### src/rtl/gray_seq_ctrl.sv
// Walks a binary count start->end (up/down, single/loop) and streams registered Gray words.
// First word one cycle after start; word and count hold while ready is low.
module gray_seq_ctrl #(
  parameter int WIDTH = 4
) (
  input  logic             clk,
  input  logic             rst,
  input  logic             start,
  input  logic [WIDTH-1:0] start_val,
  input  logic [WIDTH-1:0] end_val,
  input  logic             dir,
  input  logic             wrap,
  input  logic             abort,
  input  logic             ready,
  output logic [WIDTH-1:0] gray_out,
  output logic [WIDTH-1:0] bin_out,
  output logic             valid,
  output logic             busy,
  output logic             done
);

  typedef struct packed {
    logic [WIDTH-1:0] start_val;
    logic [WIDTH-1:0] end_val;
    logic             dir;
    logic             wrap;
  } cfg_t;

  // One-hot so that valid/busy/done decode straight from state flops.
  typedef enum logic [2:0] {
    IDLE = 3'b001,
    EMIT = 3'b010,
    DONE = 3'b100
  } state_t;

  state_t           state;
  state_t           state_nxt;
  cfg_t             cfg;
  logic [WIDTH-1:0] bin;
  logic [WIDTH-1:0] bin_nxt;
  logic [WIDTH-1:0] gray;
  logic             load;
  logic             xfer;
  logic             last;

  assign load = (state == IDLE) && start;
  assign xfer = (state == EMIT) && ready;
  assign last = (bin == cfg.end_val);

  always_ff @(posedge clk) begin
    if (rst) begin
      state <= IDLE;
    end else begin
      state <= state_nxt;
    end
  end

  always_comb begin
    state_nxt = state;
    unique case (state)
      IDLE: begin
        if (start) begin
          state_nxt = EMIT;
        end
      end
      EMIT: begin
        if (abort) begin
          state_nxt = IDLE;
        end else if (xfer && last && !cfg.wrap) begin
          state_nxt = DONE;
        end
      end
      DONE:    state_nxt = IDLE;
      default: state_nxt = IDLE;
    endcase
  end

  always_comb begin
    valid = (state == EMIT);
    busy  = (state != IDLE);
    done  = (state == DONE);
  end

  // An aborted handshake still consumes the word, but the count is left alone.
  always_comb begin
    bin_nxt = bin;
    if (load) begin
      bin_nxt = start_val;
    end else if (xfer && !abort) begin
      if (last) begin
        bin_nxt = cfg.wrap ? cfg.start_val : bin;
      end else begin
        bin_nxt = cfg.dir ? (bin - 1'b1) : (bin + 1'b1);
      end
    end
  end

  always_ff @(posedge clk) begin
    if (rst) begin
      bin  <= '0;
      gray <= '0;
      cfg  <= '0;
    end else begin
      bin  <= bin_nxt;
      gray <= bin_nxt ^ (bin_nxt >> 1);
      if (load) begin
        cfg <= '{start_val, end_val, dir, wrap};
      end
    end
  end

  assign bin_out  = bin;
  assign gray_out = gray;

endmodule

### config.mk
export PLATFORM = asap7
export DESIGN_NAME = gray_seq_ctrl
export DESIGN_NICKNAME = d
export VERILOG_FILES = /design/src/rtl/gray_seq_ctrl.sv
export SDC_FILE = /design/constraint.sdc
export NUM_CORES = 1
export LEC_CHECK = 0
export CAP_MARGIN = 20
export CORE_ASPECT_RATIO = 1.2
export CORE_MARGIN = 0.5
export CORE_UTILIZATION = 60
export CORNER = TC
export DETAILED_ROUTE_END_ITERATION = 12
export DONT_BUFFER_PORTS = 1
export PLACE_DENSITY = 0.78
export SYNTH_ARGS = -nofsm -noshare
export SYNTH_HDL_FRONTEND = slang
export SYNTH_SLANG_ARGS = --single-unit
### constraint.sdc
# times in ps, capacitances in fF
create_clock -name clk -period 448 [get_ports clk]
set_clock_uncertainty 20 [all_clocks]
set_input_delay 89.6 -clock clk [delete_from_list [all_inputs] [get_ports clk]]
set_output_delay 89.6 -clock clk [all_outputs]
set_load 5 [all_outputs]
==> impl_results.md, run 1 <==
* Power density over the cells at about 7500 mW/mm^2
* DRC Markers at 0
* RSZ-0062 raised after global routing: no
* First-pass GRT wire length at between 400 and 500 um
* FILL cells at between 100 and 150
* Crit Path Class: flop to flop
* Root buf cell: BUFx2
* Post-Route Utilization at 65.24%
* Total power at ~130 uW
* Post-cts gate resize count at 0
* Die Ht at 6.730 um
* Clock power frac at between 20% and 30%
* TritonCTS Buffers at 3
* Post-synthesis sequential area ratio at between 30 and 40%
* Final slew viol count at 0
* Worst EP required at 465 ps
* Maximum VDD drop at ~3.2 mV
* MaxCap Viol Count at 0
* Worst Path Buf+Inv at 2
* Nets@finish at 138
* # clock sinks at 20
* CP peak stage delay at approximately 67 ps
* Final hold slack at 10.26 ps
* Longest Clk Path Bufs at 2
* Initial core utilization at between 60% and 70%
* Status: complete, no violations
* HPWL Detailed at ~200 um
* Initial drt markers at 17
* DR vias at between 1000 and 1500
* Top delay family on crit path: simple AND/OR/NAND/NOR gates
* Reg power frac at 49.2%
* Worst min-delay path class: input port to flop
* Vias per cell at between 6 and 7
* Post-CTS Hold Buffers at 0
* Clock transition at path regs at between 30 and 40 ps
* TNS Setup at 0 ps
* CTS HTree Levels at 1
* ANT nets after route at 0
* Ys flop type: DFFHQNx1
* Synth async-reset ratio at 0%
* Pin count of the biggest net entering global routing at 14
* Combinational Power Share at 29.9%
* Clock latency on the worst-skew pair at around 47 ps
* Core region area at 26.64 sq um
* Yosys top cell by area: DFFHQNx1
* 1st-pass router iterations at 3
* Least-Margin Pin Slew at between 90 and 100 ps
* Final-report hold violation count at 0
* Syn Nets at 140
* YS warnings at 1
* Setup WS post-layout at 95.79 ps
* Switching share of power at ~33%
* Mapped Area at 16.42 sq um
* Endpoints failing setup at 0
* Min Tclk post-route at ~350 ps
* Port buffer count at 0
* Cell with the most instances after synthesis: DFFHQNx1
* Mean Syn Cell Area at approximately 0.13 sq um
* Tcrit/Tclk final at 78.62%
* DR WL/cell at ~1.5 um
* CP cell instances: INVx1 > OR3x2 > OR2x2 > BUFx3 > NOR2x1 > AO221x1 > XOR2x1 > AND2x4
* Slowest CP cell: DFFHQNx1
* Leak at 12.89 nW
* Worst-path maximum fanout at 13
* Wire length on M4 at about 23 um
* Cell-internal power at ~88 uW
* Routed wire length at between 200 and 300 um
* Share of cells above drive strength 1 at approximately 30%
* Area Growth Syn to Fin at 5.862%
* Post-synth top cells: DFFHQNx1 (20), INVx1 (15), NOR2x1 (10)
* CP Capture Type: flop
* WL M2 at 91 um
* GP Congestion at about 0.5
* Vias in the first global route at ~1000
* Critical Path Source Type: flop
* Psw at about 43 uW
* Post-synth top area share at between 30% and 40%
* Slew Limit Headroom at between 60% and 70%
* Tot GR Track Use at 8.744%
* Wire length on M3 at about 120 um
* Cells after synthesis at 124
* Dpl ws at between 100 and 150 ps
* Distinct cells, synth at 33
* CTS tree: built
* Total setup buffers inserted after CTS at 0
* Yosys reg bits at 20
* Die ar. at between 30 and 40 sq um
* Top post-synthesis cells by area: DFFHQNx1 (36%), OA211x2 (6.4%), NOR2x1 (5.3%)
* GRT overflow at 0
* Rows at 21
* Die width at roughly 5.8 um
* N_diodes at 0
* Fmax at 2839 MHz
* IO Pins at 26
* Crit path DAT at 369 ps
==> flip-flops by register name, summed over array words and instances, names as in the netlist <==
signal and flops:
bin_out 4, cfg 10, gray_out 3, state 3
==> layer usage <==
layer | global-route usage [%] | up-vias | share of wire [%]
M6 | 0 | 0 | 0
M2 | 18.26 | 547 | 36
M4 | 2.597 | 17 | 9.1
M5 | 3.408 | 0 | 5.2
M1 | - | 404 | -
M7 | 0 | - | 0
M3 | 18.51 | 66 | 49
==> area by class of cell <==
type	instances	area (sq um)	share of cell area, %
sequential	20	5.832	33.56
clock buffer	4	0.3353	1.930
tap	42	1.225	7.047
multi-input combinational	79	9.127	52.52
inverter	17	0.7727	4.446
timing repair buffer	1	0.08748	0.5034
==> logic make-up after synthesis <==
logic type	synth area share, %
and+or+nand+nor	26.47
AOI/OAI and AO/OA	18.65
buffers and inverters	8.881
DFF	35.52
xor gates and xnor gates	9.236
adders and majority gates	1.243
==> power groups by stage <==
stage,Sequential [mW],Combinational (mW),Clock (mW)
5_1_grt,0.0648,0.0407,0.0292
3_5_place_dp,0.0669,0.0391,0
6_report,0.0645,0.0392,0.0274
2_1_floorplan,0.0662,0.0396,0
4_1_cts,0.0646,0.0392,0.0277
3_3_place_gp,0.0668,0.0388,0
==> metrics by stage <==
| stage | std cells | instance area [sq um] |
|---|---|---|
| global route | 163 | 17.38 |
| CTS | 163 | 17.38 |
| floorplan | 124 | 16.42 |
| global placement | 159 | 17.04 |
| finish | 163 | 17.38 |
| detailed placement | 159 | 17.04 |
==> worst register-to-register path: stages, from the launching register on <==
cell and delay (ps):
DFFHQNx1 67, INVx1 18, OR3x2 49, OR2x2 44
BUFx3 40, NOR2x1 23, AO221x1 33, XOR2x1 27
AND2x4 21
==> path summary, 6_finish.rpt <==
path | depth (start not counted) | slack (ps) | start | to
setup reg to reg | 8 | 96 | state[1] | gray_out[2]
hold / removal | 1 | 10 | rst | state[1]
setup / recovery | 8 | 96 | state[1] | gray_out[2]
hold reg to reg | 1 | 36 | cfg[9] | cfg[9]
==> cells in the final DEF, fill, tap and decap left out <==
cell,instances
AND2x4,3
FAx1,1
OR3x1,3
XNOR2x2,4
AO32x1,1
XNOR2x1,2
DFFHQNx1,20
OR4x1,1
AO21x1,3
AOI211x1,4
OA211x2,9
BUFx3,1
AND4x1,4
OA21x2,2
NOR3x1,1
NAND3x1,1
XOR2x1,3
INVx1,15
AND5x1,1
NOR2x1,10
OR3x2,1
OR2x2,4
AND4x2,1
AND2x2,3
BUFx4f,1
AND3x1,4
NAND2x1,6
OAI21x1,2
AO21x2,2
OR5x1,1
INVx2,2
BUFx2,3
AO221x1,2
(Power assumes the default switching activity.)
==> run 2: changes to the inputs <==
==> constraint.sdc (replaced) <==
# times in ps, capacitances in fF
create_clock -name clk -period 330 [get_ports clk]
set_clock_uncertainty 20 [all_clocks]
set_input_delay 66 -clock clk [delete_from_list [all_inputs] [get_ports clk]]
set_output_delay 66 -clock clk [all_outputs]
set_load 5 [all_outputs]
==> impl_results.md, run 2 (synthesis results as in run 1) <==
* DR WL/cell at 1.463 um (-5.4%)
* TritonCTS Buffers at 3 (unchanged)
* RSZ-0062 raised after global routing: yes
* Longest Clk Path Bufs at 2 (unchanged)
* CTS HTree Levels at 1 (unchanged)
* R2R Setup Slk at 5 ps (-91 ps)
* FILL cells at 155 (+12%)
* GRT overflow at 0 (unchanged)
* Most frequent CP cell: XNOR2x2
* M4 Usage GRT at 2.381% (-0.22 points)
* Fmax at 3076 MHz (+8.3%)
* Slew Limit Headroom at 69.93% (+0.84 points)
* Vias per cell at 6.194 (-2.4%)
* Register Area at 5.832 sq um (unchanged)
* Leak at 14.47 nW (+12%)
* Clock transition at path regs at 32 ps (-2 ps)
* Final-report hold violation count at 0 (unchanged)
* N_diodes at 0 (unchanged)
* Commonest non-fill, non-tap cell in the layout: DFFHQNx1
* Die Ht at 6.730 um (unchanged)
* Hold Crit Depth at 2 (+1)
* IO Pins at 26 (unchanged)
* Crit Path Class: flop to flop
* Core region area at 26.64 sq um (unchanged)
* CTS tree: built
* MaxCap Viol Count at 0 (unchanged)
* Final instance area at 18.39 sq um (+5.8%)
* CP cell instances: BUFx3 > FAx1 > XNOR2x2 > XNOR2x2 > NOR2x1 > OAI21x1 > AO21x2 > XOR2x1 > AND2x4
* 1st-pass router iterations at 2 (-1)
* Pin count of the biggest net entering global routing at 13 (-1)
* Tcrit/Tclk final at 98.52% (+20 points)
* WL M2 at 94 um (+3.3%)
* Most Crowded Layer GR: M3
* Initial drt markers at 17 (unchanged)
* Min Tclk post-route at 325.1 ps (-27.11 ps)
* Worst min-delay path class: input port to flop
* Most frequent cells in the layout: DFFHQNx1 (20), INVx1 (15), BUFx3 (13)
* Die width at 5.775 um (unchanged)
* Wire length on M4 at 21 um (-8.7%)
* Area Growth Syn to Fin at 11.99%
* Port buffer count at 0 (unchanged)
* Nets@finish at 151 (+9.4%)
* Die ar. at 38.87 sq um (unchanged)
* Reg-to-Reg Start: bin_out[0]
* RR Endpoint: gray_out[2]
* Post-Route Utilization at 69.02% (+3.8 points)
* Wire length on M3 at 128 um (+4.1%)
* Post-cts gate resize count at 0 (unchanged)
* Reg2Reg Depth at 9 (+1)
* Maximum VDD drop at 3.536 mV (+10%)
* Initial core utilization at 61.63% (unchanged)
* DR vias at 1084 (+4.8%)
* Root buf cell: BUFx2
* Area after DPL at 17.92 sq um (+5.1%)
* Top reg by flops: cfg
* Vias in the first global route at 1053 (+5.9%)
* # clock sinks at 20 (unchanged)
* GRT M2 Usage at 18.83% (+0.56 points)
* Least-Margin Pin Slew at 96.23 ps (-2.704 ps)
* ANT nets after route at 0 (unchanged)
* Status: complete, no violations
* Hold endpoint: cfg[8]
* Rows at 21 (unchanged)
* Critical Path Source Type: flop
* Crit path DAT at 340 ps (-29 ps)
* Slowest CP cell: DFFHQNx1
* Tot GR Track Use at 9.004% (+0.26 points)
* Worst EP required at 345 ps (-120 ps)
* First-pass GRT wire length at 441 um (+4.3%)
* Max FFs per register at 10 (unchanged)
* DRC Markers at 0 (unchanged)
* CP Capture Type: flop
* Clock latency on the worst-skew pair at 45 ps (-2 ps)
* Min-delay src: start_val[2]
* HPWL Detailed at 207.6 um (+3.4%)
* Routed wire length at 256 um (+1.6%)
* GR Layer Usage M3 at 19.55% (+1.0 points)
* Final slew viol count at 0 (unchanged)
* Endpoints failing setup at 0 (unchanged)
* Multi-input logic area at 9.127 sq um (unchanged)
* Share of cells above drive strength 1 at 36.09% (+6.3 points)
* Power density over the cells at 9651 mW/mm^2 (+28%)
* GP Congestion at 0.4813 (-3.5%)
* CP peak stage delay at 64 ps (-2 ps)
* Worst-path maximum fanout at 4 (-9)
[run 2: cell types whose count changed in the layout (fill, tap and decap cells not counted)]
cell / previous run / this run
BUFx3: 1 / 13
BUFx2: 3 / 4
BUFx4f: 1 / 0
[run 2: report_power, final]
group,internal (mW),total [mW],switching (mW),leakage [nW]
Clock,0.00952,0.0298,0.0203,0.205
Combinational,0.0294,0.0617,0.0323,9.75
Sequential,0.0808,0.0859,0.00510,4.52
Total,0.120,0.177,0.0577,14.5
[run 2: worst max-delay path, delay by kind of cell, from the launching register on]
family,cells,cell delay [ps]
flip-flops,1,64
buffers and inverters,1,30
adder cells (fa/ha/maj),1,27
AO/OA/AOI/OAI,2,44
AND/OR/NAND/NOR,2,31
XOR/XNOR,3,97
[run 2: how the worst max path moves through the flow]
stage / start / endpoint / slack [ps] / cells past startpoint
floorplan: bin_out[1] / gray_out[0] / 17 / 8
global placement: bin_out[0] / gray_out[2] / 11 / 9
detailed placement: bin_out[0] / gray_out[2] / 7 / 9
CTS: bin_out[0] / gray_out[2] / 5 / 9
global route: bin_out[0] / gray_out[1] / -3 / 9
finish: bin_out[0] / gray_out[2] / 5 / 9
[run 2: routing by layer]
layer  part of all wire, %  vias to the layer above
M6                       0                        0
M5                     3.9                        0
M2                      37                      575
M3                      50                       64
M7                       0                        -
M1                       -                      429
M4                     8.2                       16
[run 2: through the flow]
step | TNS (ps) | hold WS [ps] | cells | worst slack, ps | power, mW
final | 0 | 5.786 | 175 | 4.900 | 0.1774
after global routing | -5.601 | 4.425 | 175 | -2.940 | 0.1824
after CTS | 0 | 5.654 | 173 | 4.535 | 0.1772
after detailed placement | 0 | 36.80 | 169 | 7.317 | 0.1488
after global placement | 0 | 36.74 | 169 | 10.65 | 0.1480
after floorplan | 0 | 35.58 | 124 | 17.03 | 0.1436
[run 2: final cells by class]
cell class,instances,area share (%)
clock buffer,3,1.190
inverter,17,4.203
multi-input combinational,79,49.64
sequential,20,31.72
tap,42,6.661
timing repair buffer,14,6.582
[run 2: repair_timing]
action | 4_1_cts | 5_1_grt
endpoints found under the setup margin | 0 | 2
setup buffers | 0 | 2
hold endpoints to repair | 9 | 0
hold buffers | 1 | 0
==> run 3: changes to the inputs <==
--- a/config.mk
+++ b/config.mk
@@ -13,6 +13,7 @@
 export DETAILED_ROUTE_END_ITERATION = 12
 export DONT_BUFFER_PORTS = 1
 export PLACE_DENSITY = 0.78
+export SETUP_SLACK_MARGIN = 15.0
 export SYNTH_ARGS = -nofsm -noshare
 export SYNTH_HDL_FRONTEND = slang
 export SYNTH_SLANG_ARGS = --single-unit
==> constraint.sdc (replaced) <==
# times in ps, capacitances in fF
create_clock -name clk -period 315 [get_ports clk]
set_clock_uncertainty 20 [all_clocks]
set_input_delay 63 -clock clk [delete_from_list [all_inputs] [get_ports clk]]
set_output_delay 63 -clock clk [all_outputs]
set_load 5 [all_outputs]
==> impl_results.md, run 3 (synthesis results as in run 1) <==
* DR WL/cell at 1.468 um (+0.38%)
* Vias per cell at 6.016 (-2.9%)
* Core region area at 26.64 sq um (unchanged)
* Leak at 16.55 nW (+14%)
* Vias in the first global route at 1130 (+7.3%)
* TritonCTS Buffers at 3 (unchanged)
* Clock transition at path regs at 32 ps (about the same)
* Status: complete, no violations
* Area Growth Syn to Fin at 20.43%
* FILL cells at 148 (-4.5%)
* IO Pins at 26 (unchanged)
* Clock latency on the worst-skew pair at 46 ps (about the same)
* Worst-path maximum fanout at 3 (-1)
* Pin count of the biggest net entering global routing at 12 (-1)
* Longest Clk Path Bufs at 2 (unchanged)
* Worst min-delay path class: input port to flop
* Commonest non-fill, non-tap cell in the layout: BUFx3
* GP Congestion at 0.5018 (+4.3%)
* Port buffer count at 0 (unchanged)
* WL M2 at 98 um (+4.3%)
* Worst EP required at 331 ps (-14 ps)
* Share of cells above drive strength 1 at 43.92% (+7.8 points)
* 1st-pass router iterations at 2 (unchanged)
* Root buf cell: BUFx2
* Fmax at 3184 MHz (+3.5%)
* Die width at 5.775 um (unchanged)
* N_diodes at 0 (unchanged)
* Area after DPL at 18.87 sq um (+5.3%)
* Wire length on M3 at 146 um (+14%)
* Final slew viol count at 0 (unchanged)
* Final hold slack at 3.395 ps (-2.391 ps)
* HPWL Detailed at 221.7 um (+6.8%)
* CTS HTree Levels at 1 (unchanged)
* Endpoints failing setup at 0 (unchanged)
* Initial core utilization at 61.63% (unchanged)
* Routed wire length at 279 um (+9.0%)
* Max FFs per register at 10 (unchanged)
* Initial drt markers at 13 (-4)
* Min Tclk post-route at 314.1 ps (-11.00 ps)
* DR vias at 1143 (+5.4%)
* Die Ht at 6.730 um (unchanged)
* First-pass GRT wire length at 472 um (+7.0%)
* CP Capture Type: flop
* CTS tree: built
* Final-report hold violation count at 0 (unchanged)
* Post-Route Utilization at 74.22% (+5.2 points)
* Critical Path Source Type: flop
* Crit path DAT at 330 ps (-10 ps)
* MaxCap Viol Count at 0 (unchanged)
* Rows at 21 (unchanged)
* Total power at 198.8 uW (+12%)
* Power density over the cells at 10060 mW/mm^2 (+4.2%)
* Top reg by flops: cfg
* Tot GR Track Use at 9.824% (+0.82 points)
* ANT nets after route at 0 (unchanged)
* Final instance area at 19.77 sq um (+7.5%)
* GRT overflow at 0 (unchanged)
* TNS Setup at 0 ps (unchanged)
* Least-Margin Pin Slew at 95.30 ps (-0.9369 ps)
* Nets@finish at 165 (+9.3%)
* Slew Limit Headroom at 70.22% (+0.29 points)
* Crit Path Class: flop to flop
* Maximum VDD drop at 4.100 mV (+16%)
* R2R Setup Slk at 0.9 ps (-4 ps)
* DRC Markers at 0 (unchanged)
* # clock sinks at 20 (unchanged)
* Most frequent cells in the layout: BUFx3 (24), DFFHQNx1 (19), INVx1 (15)
* RSZ-0062 raised after global routing: yes
* Die ar. at 38.87 sq um (unchanged)
* Tcrit/Tclk final at 99.71% (+1.2 points)
* Wire length on M4 at 21 um (unchanged)
[run 3: cell types whose count changed in the layout (fill, tap and decap cells not counted), sizes merged]
| cell | change |
|---|---|
| AND4 | +1 |
| BUF | +14 |
[run 3: through the flow]
stage,std cells,worst slack [ps]
6_report,190,0.9021
5_1_grt,190,-5.205
4_1_cts,187,3.026
3_5_place_dp,179,-10.30
3_3_place_gp,179,-5.876
2_1_floorplan,124,6.128
[run 3: routing by layer]
layer	vias up	global-route usage (%)	part of all wire, %
M1	461	-	-
M2	599	19.11	35
M3	63	21.81	52
M4	20	3.139	7.5
M5	0	3.878	4.7
M6	0	0	0
M7	-	0	0
[run 3: report_power, final]
group | switching [mW] | total [mW] | internal, mW
Combinational | 0.0367 | 0.0734 | 0.0367
Clock | 0.0223 | 0.0353 | 0.0130
Sequential | 0.00544 | 0.0902 | 0.0847
[run 3: path summary, 6_finish.rpt]
check,from,to,cells past startpoint
hold / removal,abort,state[2],2
setup / recovery,bin_out[1],gray_out[2],9
hold reg to reg,cfg[7],cfg[7],1
setup reg to reg,bin_out[1],gray_out[2],9
[run 3: worst max-delay path, cell delays in order (launching register included)]
cell and delay (ps):
DFFHQNx1 61, BUFx3 27, FAx1 25, XNOR2x2 41
XNOR2x2 30, NOR2x1 11, OAI21x1 14, AO21x2 29
XOR2x1 25, AND2x4 21
[run 3: area by class of cell]
class | count | area, sq um | area share [%]
clock buffers | 4 | 0.2916 | 1.475
inverters | 17 | 0.7727 | 3.909
multi-input cells | 80 | 9.317 | 47.12
flip-flops and latches | 20 | 5.847 | 29.57
well taps | 42 | 1.225 | 6.195
repair buffers | 27 | 2.318 | 11.73
[run 3: timing repair]
item	in CTS	in global routing
gates resized for setup	2	0
endpoints found under the setup margin	6	7
setup buffers	2	1
hold buffers	1	2
gates cloned	1	0
pin swaps	3	1
endpoints found under the hold margin	9	2
